**src/rtl/fetch_stage.sv**
```systemverilog
// Instruction-fetch stage: owns the PC, addresses instruction memory and fills the IF/ID register.
// Optional performance counters are enabled with `define FETCH_PERF_CNT_EN.
module fetch_stage #(
  parameter logic [31:0] RESET_PC   = 32'h0000_0000,
  parameter int          IMEM_WORDS = 16
) (
  input  logic        clk,
  input  logic        reset,
  input  logic        start,
  input  logic        stall,
  input  logic        flush,
  input  logic        redirect_valid,
  input  logic [31:0] redirect_pc,
  output logic [31:0] imem_addr,
  input  logic [31:0] imem_data,
  output logic        ifid_valid,
  output logic [31:0] ifid_instr,
  output logic [31:0] ifid_pc,
  output logic [31:0] ifid_pc_plus4,
`ifdef FETCH_PERF_CNT_EN
  output logic [31:0] perf_fetched,
  output logic [31:0] perf_stalled,
`endif
  output logic        fetch_done
);

  typedef enum logic [1:0] {
    S_IDLE = 2'd0,
    S_RUN  = 2'd1,
    S_HALT = 2'd2
  } state_t;

  localparam logic [31:0] WORD_LIMIT = 32'(IMEM_WORDS);

  state_t      state, state_n;
  logic [31:0] pc, pc_n;
  logic        valid_n;
  logic [31:0] instr_n, ifid_pc_n, pc_plus4_n;
  logic [31:0] redirect_target;
  logic        out_of_range;

  assign redirect_target = redirect_pc & ~32'd3;
  assign out_of_range    = {2'b00, pc[31:2]} >= WORD_LIMIT;
  assign imem_addr       = {2'b00, pc[31:2]};
  assign fetch_done      = (state == S_HALT);

  // NOTE: every signal gets a hold default before the case so no latch is inferred.
  always_comb begin
    state_n    = state;
    pc_n       = pc;
    valid_n    = ifid_valid;
    instr_n    = ifid_instr;
    ifid_pc_n  = ifid_pc;
    pc_plus4_n = ifid_pc_plus4;
    case (state)
      S_IDLE: begin
        if (redirect_valid) pc_n = redirect_target;
        if (start)          state_n = S_RUN;
      end
      S_RUN: begin
        if (redirect_valid) begin
          pc_n    = redirect_target;
          valid_n = 1'b0;
          instr_n = '0;
        end else if (out_of_range) begin
          // Fell off the end of the program: drain IF/ID and wait for a late redirect.
          valid_n = 1'b0;
          instr_n = '0;
          state_n = S_HALT;
        end else if (stall) begin
          if (flush) begin
            valid_n = 1'b0;
            instr_n = '0;
          end
        end else begin
          valid_n    = !flush;
          instr_n    = flush ? 32'd0 : imem_data;
          ifid_pc_n  = pc;
          pc_plus4_n = pc + 32'd4;
          pc_n       = pc + 32'd4;
        end
      end
      S_HALT: begin
        if (redirect_valid) begin
          pc_n    = redirect_target;
          state_n = S_RUN;
        end
      end
      default: state_n = S_IDLE;
    endcase
  end

  // NOTE: sequential state is written only with non-blocking assignments.
  always_ff @(posedge clk) begin
    if (reset) begin
      state         <= S_IDLE;
      pc            <= RESET_PC;
      ifid_valid    <= 1'b0;
      ifid_instr    <= '0;
      ifid_pc       <= '0;
      ifid_pc_plus4 <= '0;
    end else begin
      state         <= state_n;
      pc            <= pc_n;
      ifid_valid    <= valid_n;
      ifid_instr    <= instr_n;
      ifid_pc       <= ifid_pc_n;
      ifid_pc_plus4 <= pc_plus4_n;
    end
  end

`ifdef FETCH_PERF_CNT_EN
  logic fetched_inc, stalled_inc;

  assign fetched_inc = (state == S_RUN) && !redirect_valid && !out_of_range && !stall && !flush;
  assign stalled_inc = (state == S_RUN) && stall && !redirect_valid;

  // Both counters saturate rather than wrap so long runs never read as small.
  always_ff @(posedge clk) begin
    if (reset) begin
      perf_fetched <= '0;
      perf_stalled <= '0;
    end else begin
      if (fetched_inc && (perf_fetched != 32'hFFFF_FFFF)) perf_fetched <= perf_fetched + 32'd1;
      if (stalled_inc && (perf_stalled != 32'hFFFF_FFFF)) perf_stalled <= perf_stalled + 32'd1;
    end
  end
`endif

endmodule

```
**config.mk**
```make
export PLATFORM = asap7
export DESIGN_NAME = fetch_stage
export DESIGN_NICKNAME = d
export VERILOG_FILES = /design/src/rtl/fetch_stage.sv
export SDC_FILE = /design/constraint.sdc
export NUM_CORES = 1
export LEC_CHECK = 0
export BUFFER_PORTS_ARGS = -buffer_cell BUFx2_ASAP7_75t_R
export CAP_MARGIN = 10
export CELL_PAD_IN_SITES_DETAIL_PLACEMENT = 1
export CELL_PAD_IN_SITES_GLOBAL_PLACEMENT = 2
export CORE_MARGIN = 1
export CORE_UTILIZATION = 25
export CORNER = BC
export DETAILED_ROUTE_END_ITERATION = 8
export PLACE_DENSITY = 0.76
export SLEW_MARGIN = 5
export SYNTH_ARGS = -nofsm -noshare
export SYNTH_HDL_FRONTEND = slang
export SYNTH_SLANG_ARGS = --single-unit
```
**constraint.sdc**
```tcl
# times in ps, capacitances in fF
create_clock -name clk -period 480 [get_ports clk]
set_input_delay 24 -clock clk [delete_from_list [all_inputs] [get_ports clk]]
set_output_delay 24 -clock clk [all_outputs]
set_load 1 [all_outputs]
```
# --- Yosys cells after proc, flatten, opt, wreduce, memory -nomap -nowiden ---
# Index checks and enable logic that the tools add are counted.
word_totals:
  register_bits: 131
  input_bits: 70
  output_inout_bits: 130
  wordCells: 48
classes:
  addsub: 1
  n_lt_le_gt_ge: 1
  n_eq_ne: 10
  n_mux: 19
  n_bitwise: 3
  reduce_logical: 8
ops:
  columns: ["operator", "n"]
  rows:
  - ["$mux 32", 9]
  - ["$pmux 32 s2", 1]
  - ["$add 32x3->32 const B", 1]
  - ["$ge 30x5->1 const B", 1]
  - ["$reduce_and 4->1", 3]
  - ["$mux 2", 4]
  - ["$ne 2x2->1 const B", 4]
  - ["$ne 3x3->1 const B", 2]
  - ["$pmux 2 s3", 1]
  - ["$mux 1", 4]
  - ["$ne 4x1->1 const B", 1]
  - ["$not 1->1", 3]
  - ["$eq 2x1->1 const B", 1]
  - ["$eq 2x2->1 const B", 1]
  - ["$logic_not 2->1", 1]
  - ["$ne 2x1->1 const B", 1]
  - ["$reduce_and 2->1", 1]
  - ["$reduce_bool 2->1", 1]
  - ["$reduce_or 2->1", 1]
  - ["$logic_not 1->1", 1]

# --- Longest topological paths before layout ---
# Gate-level depths: netlist of run 1.
logic_depth:
  depth_word: 5
  ltp_mapped: 9
  depth_no_buf: 6

# --- Worst setup path after synthesis of run 1 ---
# Ideal clock, no wire load.
synth_timing:
  path_kind: "reg2reg"
  from: "register pc[3]"
  to: "register pc[31]"
  setup_time_ps: 10.1
  arrival_ps: 237.4
  t_required_ps: 469.9
  setup_slack_ps: 232.5
  path_stages_with_launch: 8
  n_path_buf: 1
  period_less_slack_ps: 247.5
  path_cell_list: "DFFHQNx1 -> OR4x1 -> BUFx6f -> OR4x1 -> OR4x2 -> OR4x1 -> OR3x1 -> AO33x2"
synth_via:
  elab_chain_len: 5
  elab_cells_between_ends: 8
  classes_between: "add/sub (1); order compare (1); eq/ne (1); mux (4); reduce/logical (1)"
synth_rtl:
  columns: ["item", "line", "source"]
  rows:
  - ["start, declared", "36", "logic [31:0] pc, pc_n;"]
  - ["start signal, assigned", "104", "pc <= pc_n;"]
  - ["$add 32x3->32", "80", "pc_n = pc + 32'd4;"]
  - ["$mux 32", "70", "end else if (stall) begin"]
  - ["$mux 32", "65", "end else if (out_of_range) begin"]
  - ["$mux 32", "61", "if (redirect_valid) begin"]
  - ["$pmux 32 s2", "55", "case (state)"]
# Parallel ways exist; a longest one is shown, timed or not. The select of a mux whose other input is x is not followed.
# A chain may end at the register's enable or synchronous reset.

# --- Worst setup path in the final report of run 1 ---
layout_timing:
  from: "register state[0]"
  to: "register ifid_instr[22]"
layout_via:
  elab_chain_len: 2
layout_rtl:
  columns: ["item", "line", "source"]
  rows:
  - ["start, declared", "35", "state_t state, state_n;"]
  - ["start signal, assigned", "103", "state <= state_n;"]
  - ["$eq 2x1->1", "55", null]
  - ["$reduce_and 2->1 (no source line)", null, null]
  - ["end signal, assigned", "106", "ifid_instr <= instr_n;"]
  - ["end, declared", "17", "output logic [31:0] ifid_instr,"]
# No other way between the ends.

==> out/qor.csv, run 1 <==
stage,metric,value,unit
worst_setup_path,beginning of the critical path,state[0],
worst_setup_path,Worst Reg-to-Reg Cells,6,
flow_run,Max-Cap Viols,0,
clocking,Clock Pin Slew Worst Setup and Hold Paths,14,ps
clocking,H-Tree Depth,4,
finish,area growth from synthesis to layout,36.0,%
min_path,Hold Path Depth,4,
synthesis,compound-cell area share of the yosys netlist,0.154,
finish,# fillers,1958,
pwr,cell-internal power,0.860,mW
synthesis,Yosys cell types,32,
pwr,Worst VDD drop,3210,uV
floorplan,Die Width,20.0,um
pwr,P_sw,0.245,mW
global_routing,Total GRT Usage,0.0689,
worst_setup_path,cell family with the largest share of critical-path delay,simple AND/OR/NAND/NOR gates,
finish,nets,1015,
routing,initial DRC count,106,
worst_setup_path,critical path's largest stage delay,79,ps
worst_setup_path,Crit path top cell by count,AND3x1,
sta,Clock Skew,5.06,ps
clocking,hold buffer count at cts,100,
min_path,hold path endpoint,pc[23],
worst_setup_path,kind of critical path,reg2reg,
floorplan,die outline area,399,um2
sta,final worst slack,171,ps
global_routing,vias in the first global route,6682,
synthesis,Syn Std Cell Area,80.7,um2
global_routing,first-pass GRT wire length,3540,um
sta,actual slew at the worst max-slew pin,194,ps
min_path,hold path start,redirect_pc[23],
sta,"Hold Vio Cnt, Final",0,
worst_setup_path,r2r startpoint,state[0],
routing,DR DRC count,0,
run_status,status,"complete, no violations",
floorplan,# IOs,200,
clocking,Clock Tree Buf Depth,2,
synthesis,simple-gate area share of the yosys netlist,0.260,
synthesis,post-synthesis adder-cell area fraction,0,
placement,GPL Wtd Cong,0.530,
pwr,Comb pwr share,0.104,
clocking,CTS Buf Count,17,
worst_setup_path,worst-path cell chain,INVx1 > AND3x1 > AND3x1 > BUFx3 > AND3x1 > OA21x2,
sta,Pins Over Slew Limit,0,
finish,Final Instance Count excl. Fillers,1089,
global_routing,largest net degree at the start of global routing,53,
routing,post-DR vias/cell,6.25,
routing,routed wire length per instance,2.08,um
floorplan,Die H,20.0,um
synthesis,Synth Flop Type,DFFHQNx1,
clocking,TritonCTS clock tree,built,
routing,1st-pass router iterations,3,
sta,fmax,3240,MHz
floorplan,core region area,319,um2
sta,Final period util,0.644,
finish,layout cell share with drive strength beyond 1,0.431,
synthesis,main combinational cell family by area after synthesis,simple AND/OR/NAND/NOR gates,
placement,pre-CTS WS,186,ps
min_path,Hold WC Path Type,in2reg,
pwr,switching part of the total power,0.222,
global_routing,GRT overflow,0,
routing,Final ANT Viol Nets,0,
placement,dpl cells,953,
worst_setup_path,CP Launch Type,register,
worst_setup_path,worst reg2reg path endpoint,ifid_instr[22],
placement,number of I/O port buffers,191,
synthesis,xor/xnor share of the synthesized area,0.00397,
sta,setup TNS,0,ps
worst_setup_path,critical path peak fanout,49,
sta,fin crit period,309,ps
synthesis,post-synthesis async set-or-reset flop share,0,
clocking,clock tree root driver cell,BUFx4,
clocking,# clock sinks,125,
synthesis,"Seq/Total Area, Yosys",0.452,
sta,"Setup violations, final",0,
worst_setup_path,Slowest cell on crit path,AND3x1,
worst_setup_path,r2r setup slk,171,ps
sta,Slew headroom,0.393,
worst_setup_path,critical path arrival,361,ps
synthesis,Yosys warning total,1,
finish,area occupied by multi-input gates,33.7,um2
worst_setup_path,Worst setup EP type,register,
worst_setup_path,CP bufs+invs,2,
routing,routed vias,6804,
clocking,Post-CTS Resized,0,
finish,diode count,0,
pwr,Leak,68.7,nW
sta,hold_ws,3.21,ps
pwr,Reg power frac,0.380,
floorplan,initial core utilization,0.253,
synthesis,Cells after Synth,672,
finish,Storage cell area,36.5,um2
clocking,worst skew pair latency,63,ps
floorplan,FP Rows,66,
pwr,Design Power,1.11,mW
placement,Detail Placement HPWL,1490,um
routing,final wirelength,2260,um
clocking,"Setup Fix Bufs, Post-CTS",0,
worst_setup_path,worst path required time,532,ps
synthesis,Avg Inst Size Synth,0.120,um2
pwr,P per Cell Area,10100,nW/um2
synthesis,synthesized flop and latch total,125,
pwr,Clk pwr share,0.516,
sta,RSZ-0062 raised after global routing,no,
[stage by stage]
stage,instance area (um2),utilization
CTS,109,0.343
finish,110,0.344
global placement,95.3,0.298
floorplan,80.9,-
global route,110,0.344
detailed placement,95.3,0.298
[per-layer routing]
metal | track usage | wire length (um)
M2 | 0.160 | 989
M3 | 0.128 | 1020
M4 | 0.0282 | 159
M5 | 0.0212 | 90
M6 | 0 | 0
M7 | 0 | 0
[cells in the final DEF, fill, tap and decap left out, drive strengths merged]
cell type,count
OR4,17
OA21,41
AND4,12
AO21,27
OAI21,5
OR3,19
XOR2,1
INV,146
AND2,7
OR2,5
AND5,3
AO32,18
NAND2,19
BUF,333
AOI21,2
DFFHQN,125
XNOR2,1
OR5,4
NOR2,56
OA211,17
NAND3,1
TIELO,6
AOI211,4
AND3,84
NOR3,2
AO33,1
AO22,1
[registers in the layout, indices dropped and copies added (netlist names)]
signal	cells
ifid_instr	32
ifid_pc	30
ifid_pc_plus4	30
pc	30
state	2
ifid_valid	1
[cell usage after synthesis (2+ instances only)]
master / instances / share of area
NOR3x1: 2 / 0.0040
AND4x1: 12 / 0.015
AO32x1: 18 / 0.026
OA211x2: 17 / 0.025
AND5x1: 3 / 0.0043
BUFx2: 52 / 0.047
DFFHQNx1: 125 / 0.45
AOI211x1: 4 / 0.0087
OR2x2: 4 / 0.0043
AO21x1: 27 / 0.029
OA21x2: 41 / 0.052
OR3x1: 18 / 0.020
OAI21x1: 5 / 0.0072
OR4x2: 2 / 0.0029
AND3x1: 84 / 0.091
OR4x1: 15 / 0.019
AOI21x1: 2 / 0.0029
NOR2x1: 56 / 0.061
OR5x1: 4 / 0.0058
AND2x2: 7 / 0.0076
INVx1: 144 / 0.078
BUFx6f: 2 / 0.0036
NAND2x1: 19 / 0.021
[worst max-delay path by stage]
stage	to	slack (ps)	depth (start not counted)
floorplan	pc[31]	233	7
global placement	ifid_pc_plus4[6]	183	6
detailed placement	ifid_valid	186	6
CTS	ifid_pc_plus4[6]	186	6
global route	ifid_instr[22]	166	6
finish	ifid_instr[22]	171	6
[cells by family after synthesis]
group,count (synthesis)
buffers and inverters,199
flip-flops,125
XOR/XNOR,2
other,1
AO/OA/AOI/OAI,116
AND/OR/NAND/NOR,229
[tightest hold or removal path: cells and delay by family]
kind | cells | cell delay (ps)
compound gates | 2 | 32
buf+inv | 2 | 23
[layout make-up]
type,instances,share of cell area
well taps,132,0.0351
inverters,144,0.0575
clock inverters,2,0.00159
multi-input cells,347,0.307
repair buffers,304,0.203
flip-flops and latches,125,0.332
clock buffers,29,0.0608
tie cells,6,0.00239
[power by group through the flow]
stage	logic (mW)	clock network, mW	registers [mW]
global route	0.121	0.591	0.421
detailed placement	0.0962	0	0.433
floorplan	0.0730	0	0.428
global placement	0.0960	0	0.433
CTS	0.115	0.579	0.421
finish	0.114	0.570	0.420
No activity file was read; power rests on OpenSTA's default activity.
==> run 2: changes to the inputs <==
--- a/config.mk
+++ b/config.mk
@@ -13,7 +13,7 @@
 export CORE_UTILIZATION = 25
 export CORNER = BC
 export DETAILED_ROUTE_END_ITERATION = 8
-export PLACE_DENSITY = 0.76
+export PLACE_DENSITY = 0.79
 export SLEW_MARGIN = 5
 export SYNTH_ARGS = -nofsm -noshare
 export SYNTH_HDL_FRONTEND = slang
==> constraint.sdc (replaced) <==
# times in ps, capacitances in fF
create_clock -name clk -period 270 [get_ports clk]
set_input_delay 13.5 -clock clk [delete_from_list [all_inputs] [get_ports clk]]
set_output_delay 13.5 -clock clk [all_outputs]
set_load 1 [all_outputs]
==> run 2 against run 1 <==
  * Wire length grew 4.6%
  * Die area did not move
  * Register-to-register slack lost 150 ps
  * First-iteration DRC count rose by 110%
  * Combinational power increased by 100%
  * Design area grew 4.2%
  * Global-route usage is 0.24 points higher
  * Final cell count up 7.1%
  * Sequential share of layout area fell by 1.3 points
  * Total power is 61% higher
  * Critical path type unchanged
==> out/qor.csv, run 2 (synthesis gave the netlist of run 1 again) <==
stage,metric,value,unit
placement,number of I/O port buffers,191,
worst_setup_path,Crit path top cell by count,AND4x1,
clocking,TritonCTS clock tree,built,
worst_setup_path,kind of critical path,reg2reg,
global_routing,largest net degree at the start of global routing,40,
pwr,Worst VDD drop,4450,uV
clocking,CTS Buf Count,17,
floorplan,# IOs,200,
finish,layout cell share with drive strength beyond 1,0.473,
placement,Post-Place Cell Area,97.2,um2
worst_setup_path,Worst setup EP type,register,
clocking,clock tree root driver cell,BUFx4,
routing,Final ANT Viol Nets,0,
floorplan,Die Width,20.0,um
clocking,Clock Tree Buf Depth,2,
clocking,# clock sinks,125,
sta,"Hold Vio Cnt, Final",0,
worst_setup_path,Slowest cell on crit path,DFFHQNx1,
routing,final wirelength,2370,um
global_routing,first-pass GRT wire length,3640,um
pwr,P per Cell Area,15600,nW/um2
sta,Slew headroom,0.669,
sta,Clock Skew,3.86,ps
finish,fin area,114,um2
sta,setup TNS,0,ps
finish,Storage cell area,36.5,um2
floorplan,FP Rows,66,
clocking,Post-CTS Resized,0,
finish,max reg flops,32,
finish,area growth from synthesis to layout,41.7,%
pwr,Design Power,1.78,mW
min_path,Hold Path Depth,5,
finish,nets,1093,
routing,post-DR vias/cell,6.22,
worst_setup_path,worst-path cell chain,BUFx3 > AND4x1 > AND4x1 > AND4x1 > AOI211x1 > BUFx3 > NOR2x1 > OA21x2,
worst_setup_path,critical path peak fanout,21,
floorplan,initial core utilization,0.253,
global_routing,vias in the first global route,6938,
sta,RSZ-0062 raised after global routing,no,
finish,Final Instance Count excl. Fillers,1166,
routing,1st-pass router iterations,4,
worst_setup_path,critical path's largest stage delay,46,ps
finish,Largest Register,ifid_instr,
worst_setup_path,worst path required time,323,ps
sta,actual slew at the worst max-slew pin,106,ps
worst_setup_path,CP Launch Type,register,
placement,GPL Wtd Cong,0.539,
floorplan,die outline area,399,um2
sta,fin crit period,250,ps
floorplan,core region area,319,um2
global_routing,Total GRT Usage,0.0713,
clocking,Clock Pin Slew Worst Setup and Hold Paths,11,ps
routing,routed vias,7256,
worst_setup_path,critical path arrival,303,ps
min_path,Hold WC Path Type,in2reg,
routing,DR DRC count,0,
floorplan,Die H,20.0,um
clocking,"Setup Fix Bufs, Post-CTS",0,
routing,initial DRC count,227,
finish,area occupied by multi-input gates,33.7,um2
pwr,Leak,72.9,nW
flow_run,Max-Cap Viols,0,
finish,"commonest non-fill, non-tap cell in the layout",BUFx2,
routing,routed wire length per instance,2.03,um
sta,fmax,4000,MHz
run_status,status,"complete, no violations",
placement,dpl cells,973,
sta,Final period util,0.926,
finish,# fillers,2039,
sta,"Setup violations, final",0,
placement,Detail Placement HPWL,1570,um
sta,Pins Over Slew Limit,0,
global_routing,GRT overflow,0,
clocking,H-Tree Depth,4,
clocking,worst skew pair latency,62,ps
worst_setup_path,Worst Reg-to-Reg Cells,8,
finish,highest-count cells in the layout ignoring fill and taps,"BUFx2, INVx1, DFFHQNx1",
finish,diode count,0,
[run 2: routing by layer]
metal	GRT usage	wire length, um	vias up
M1	-	-	2883
M7	0	0	-
M4	0.0272	200	112
M6	0	0	0
M5	0.0236	100	0
M3	0.137	1100	417
M2	0.161	959	3844
[run 2: path summary, 6_finish.rpt]
check / startpoint / end / slack [ps]
worst max-delay path: pc[8] / ifid_instr[13] / 20
worst max register to register: pc[8] / ifid_instr[13] / 20
worst min register to register: ifid_pc_plus4[24] / ifid_pc_plus4[24] / 41
worst min-delay path: redirect_valid / state[1] / 4
[run 2: area by class of cell]
| cell class | count | share of cell area |
|---|---|---|
| clock buffer | 27 | 0.0444 |
| clock inverter | 3 | 0.00191 |
| inverter | 144 | 0.0552 |
| multi-input combinational | 347 | 0.295 |
| sequential | 125 | 0.319 |
| tap | 132 | 0.0337 |
| tie | 6 | 0.00229 |
| timing repair buffer | 382 | 0.249 |
[run 2: critical path, delay by kind of cell (launching register included)]
family	cells	cell delay [ps]
and+or+nand+nor	4	93
DFF	1	46
buffers and inverters	2	52
AOI/OAI and AO/OA	2	37
[run 2: power by group]
part           leakage, nW  internal, mW  switching (mW)
logic                 47.5         0.117           0.115
clock network         4.89         0.519           0.292
registers             20.6         0.722          0.0190
total                 72.9          1.36           0.426
[run 2: timing repair]
action	CTS	global route
endpoints found under the setup margin	0	0
hold endpoints to repair	65	1
hold buffers	162	1
[run 2: through the flow]
stage	setup slack [ps]	hold WS, ps	utilization
after floorplan	22.5	26.6	-
after global placement	23.9	39.7	0.304
after global routing	15.3	1.20	0.358
after CTS	25.2	0.421	0.358
final	19.9	3.83	0.358
after detailed placement	21.4	39.8	0.304
==> run 3: changes to the inputs <==
--- a/config.mk
+++ b/config.mk
@@ -12,6 +12,7 @@
 export CORE_MARGIN = 1
 export CORE_UTILIZATION = 25
 export CORNER = BC
+export CTS_BUF_LIST = BUFx8_ASAP7_75t_R
 export DETAILED_ROUTE_END_ITERATION = 8
 export PLACE_DENSITY = 0.79
 export SLEW_MARGIN = 5
==> run 3 against run 2 <==
  * Sequential share of layout area increased by 2.5 points
  * Fmax increased by 2.0%
  * Sequential power about the same
  * Combinational power decreased by 9.9%
  * Die area unchanged
  * Register-to-register slack improved by 5 ps
  * Critical path depth unchanged
  * Utilization decreased by 2.6 points
  * Sequential cell count unchanged
  * Design area decreased by 7.3%
  * Via count decreased by 5.7%
  * Final cell count decreased by 8.4%
  * Highest routed layer unchanged
==> out/qor.csv, run 3 (synthesis gave the netlist of run 1 again) <==
stage,metric,value,unit
worst_setup_path,worst path required time,310,ps
run_status,status,"complete, no violations",
sta,"Hold Vio Cnt, Final",0,
min_path,Hold WC Path Type,in2reg,
global_routing,first-pass GRT wire length,3410,um
worst_setup_path,Slowest cell on crit path,DFFHQNx1,
finish,"Core Util, Final",0.332,
routing,final wirelength,2230,um
finish,highest-count cells in the layout ignoring fill and taps,"BUFx2, INVx1, DFFHQNx1",
finish,area growth from synthesis to layout,31.4,%
finish,"commonest non-fill, non-tap cell in the layout",BUFx2,
finish,Largest Register,ifid_instr,
clocking,worst skew pair latency,48,ps
sta,Clock Skew,3.24,ps
clocking,CTS Buf Count,17,
worst_setup_path,worst reg2reg path endpoint,ifid_instr[13],
worst_setup_path,CP Launch Type,register,
routing,DR DRC count,0,
clocking,"Setup Fix Bufs, Post-CTS",0,
finish,nets,995,
finish,# fillers,1955,
global_routing,GR Util M3,0.124,
routing,routed wire length per instance,2.09,um
pwr,P_sw,0.403,mW
pwr,Reg power frac,0.471,
sta,actual slew at the worst max-slew pin,110,ps
sta,Final period util,0.908,
pwr,Clk pwr share,0.395,
clocking,H-Tree Depth,4,
min_path,Hold Path Depth,4,
routing,1st-pass router iterations,4,
pwr,Comb pwr share,0.133,
pwr,cell-internal power,1.17,mW
global_routing,largest net degree at the start of global routing,40,
sta,Pins Over Slew Limit,0,
pwr,switching part of the total power,0.257,
sta,setup TNS,0,ps
worst_setup_path,r2r startpoint,pc[8],
sta,hold_ws,1.78,ps
sta,RSZ-0062 raised after global routing,no,
global_routing,vias in the first global route,6474,
floorplan,FP Rows,66,
floorplan,core region area,319,um2
clocking,Clock Tree Buf Depth,2,
placement,number of I/O port buffers,191,
finish,Storage cell area,36.5,um2
floorplan,# IOs,200,
global_routing,GR Layer Usage M2,0.155,
finish,diode count,0,
floorplan,Die Width,20.0,um
finish,layout cell share with drive strength beyond 1,0.415,
clocking,hold buffer count at cts,64,
clocking,TritonCTS clock tree,built,
clocking,Clock Pin Slew Worst Setup and Hold Paths,12,ps
worst_setup_path,Worst setup EP type,register,
floorplan,Die H,20.0,um
min_path,hold path endpoint,ifid_instr[23],
clocking,clock tree root driver cell,BUFx8,
finish,max reg flops,32,
pwr,P per Cell Area,14800,nW/um2
worst_setup_path,r2r setup slk,25,ps
worst_setup_path,worst-path cell chain,BUFx3 > AND4x1 > AND4x1 > AND4x1 > AOI211x1 > BUFx3 > NOR2x1 > OA21x2,
global_routing,busiest layer in global routing,M2,
worst_setup_path,critical path peak fanout,21,
placement,GPL Wtd Cong,0.539,
sta,fin crit period,245,ps
floorplan,initial core utilization,0.253,
min_path,hold path start,imem_data[23],
pwr,Worst VDD drop,4010,uV
sta,Slew headroom,0.657,
routing,routed vias,6843,
routing,Final ANT Viol Nets,0,
worst_setup_path,Worst Reg-to-Reg Cells,8,
floorplan,die outline area,399,um2
clocking,Post-CTS Resized,0,
clocking,# clock sinks,125,
worst_setup_path,kind of critical path,reg2reg,
flow_run,Max-Cap Viols,0,
sta,"Setup violations, final",0,
sta,fmax,4080,MHz
placement,Detail Placement HPWL,1570,um
global_routing,M4 usage,0.0281,
global_routing,Total GRT Usage,0.0672,
global_routing,GRT overflow,0,
pwr,Leak,66.3,nW
pwr,Design Power,1.57,mW
worst_setup_path,Crit path top cell by count,AND4x1,
worst_setup_path,critical path's largest stage delay,47,ps
finish,area occupied by multi-input gates,33.7,um2
worst_setup_path,critical path arrival,285,ps
routing,initial DRC count,179,
routing,post-DR vias/cell,6.41,
run 3: power groups by stage:
| stage | Combinational [mW] | Clock, mW | Sequential, mW |
|---|---|---|---|
| 6_report | 0.209 | 0.621 | 0.741 |
| 5_1_grt | 0.220 | 0.658 | 0.741 |
| 4_1_cts | 0.211 | 0.639 | 0.741 |
| 3_5_place_dp | 0.189 | 0 | 0.762 |
| 3_3_place_gp | 0.189 | 0 | 0.762 |
| 2_1_floorplan | 0.130 | 0 | 0.761 |
run 3: cell type report:
type                    count  area share
inverters                 144      0.0595
tie cells                   6     0.00247
clock buffers              20      0.0330
flip-flops and latches    125       0.344
repair buffers            284       0.201
multi-input cells         347       0.318
clock inverters            10     0.00577
well taps                 132      0.0363
run 3: routing by layer:
metal,vias up,wire length [um]
M6,0,0
M1,2687,-
M7,-,0
M5,0,95
M2,3615,927
M4,114,206
M3,427,1000
run 3: worst max-delay path, delay by kind of cell (launching register included):
kind,cells,cell delay [ps]
flip-flops,1,47
AO/OA/AOI/OAI,2,36
AND/OR/NAND/NOR,4,92
buffers and inverters,2,54
run 3: metrics by stage:
step	setup WS (ps)	cell area [um2]	std cells
final	24.8	106	1068
after detailed placement	21.4	97.2	973
after global routing	16.2	106	1068
after CTS	25.9	106	1067
after floorplan	22.5	80.9	677
after global placement	23.9	97.2	973
run 3: worst max path at each step:
stage / startpoint / endpoint / slack [ps] / cells past startpoint
detailed placement: pc[8] / ifid_instr[13] / 21 / 8
CTS: pc[8] / ifid_instr[13] / 26 / 8
finish: pc[8] / ifid_instr[13] / 25 / 8
floorplan: pc[3] / pc[31] / 23 / 7
global route: pc[8] / ifid_instr[2] / 16 / 8
global placement: pc[8] / ifid_instr[18] / 24 / 8
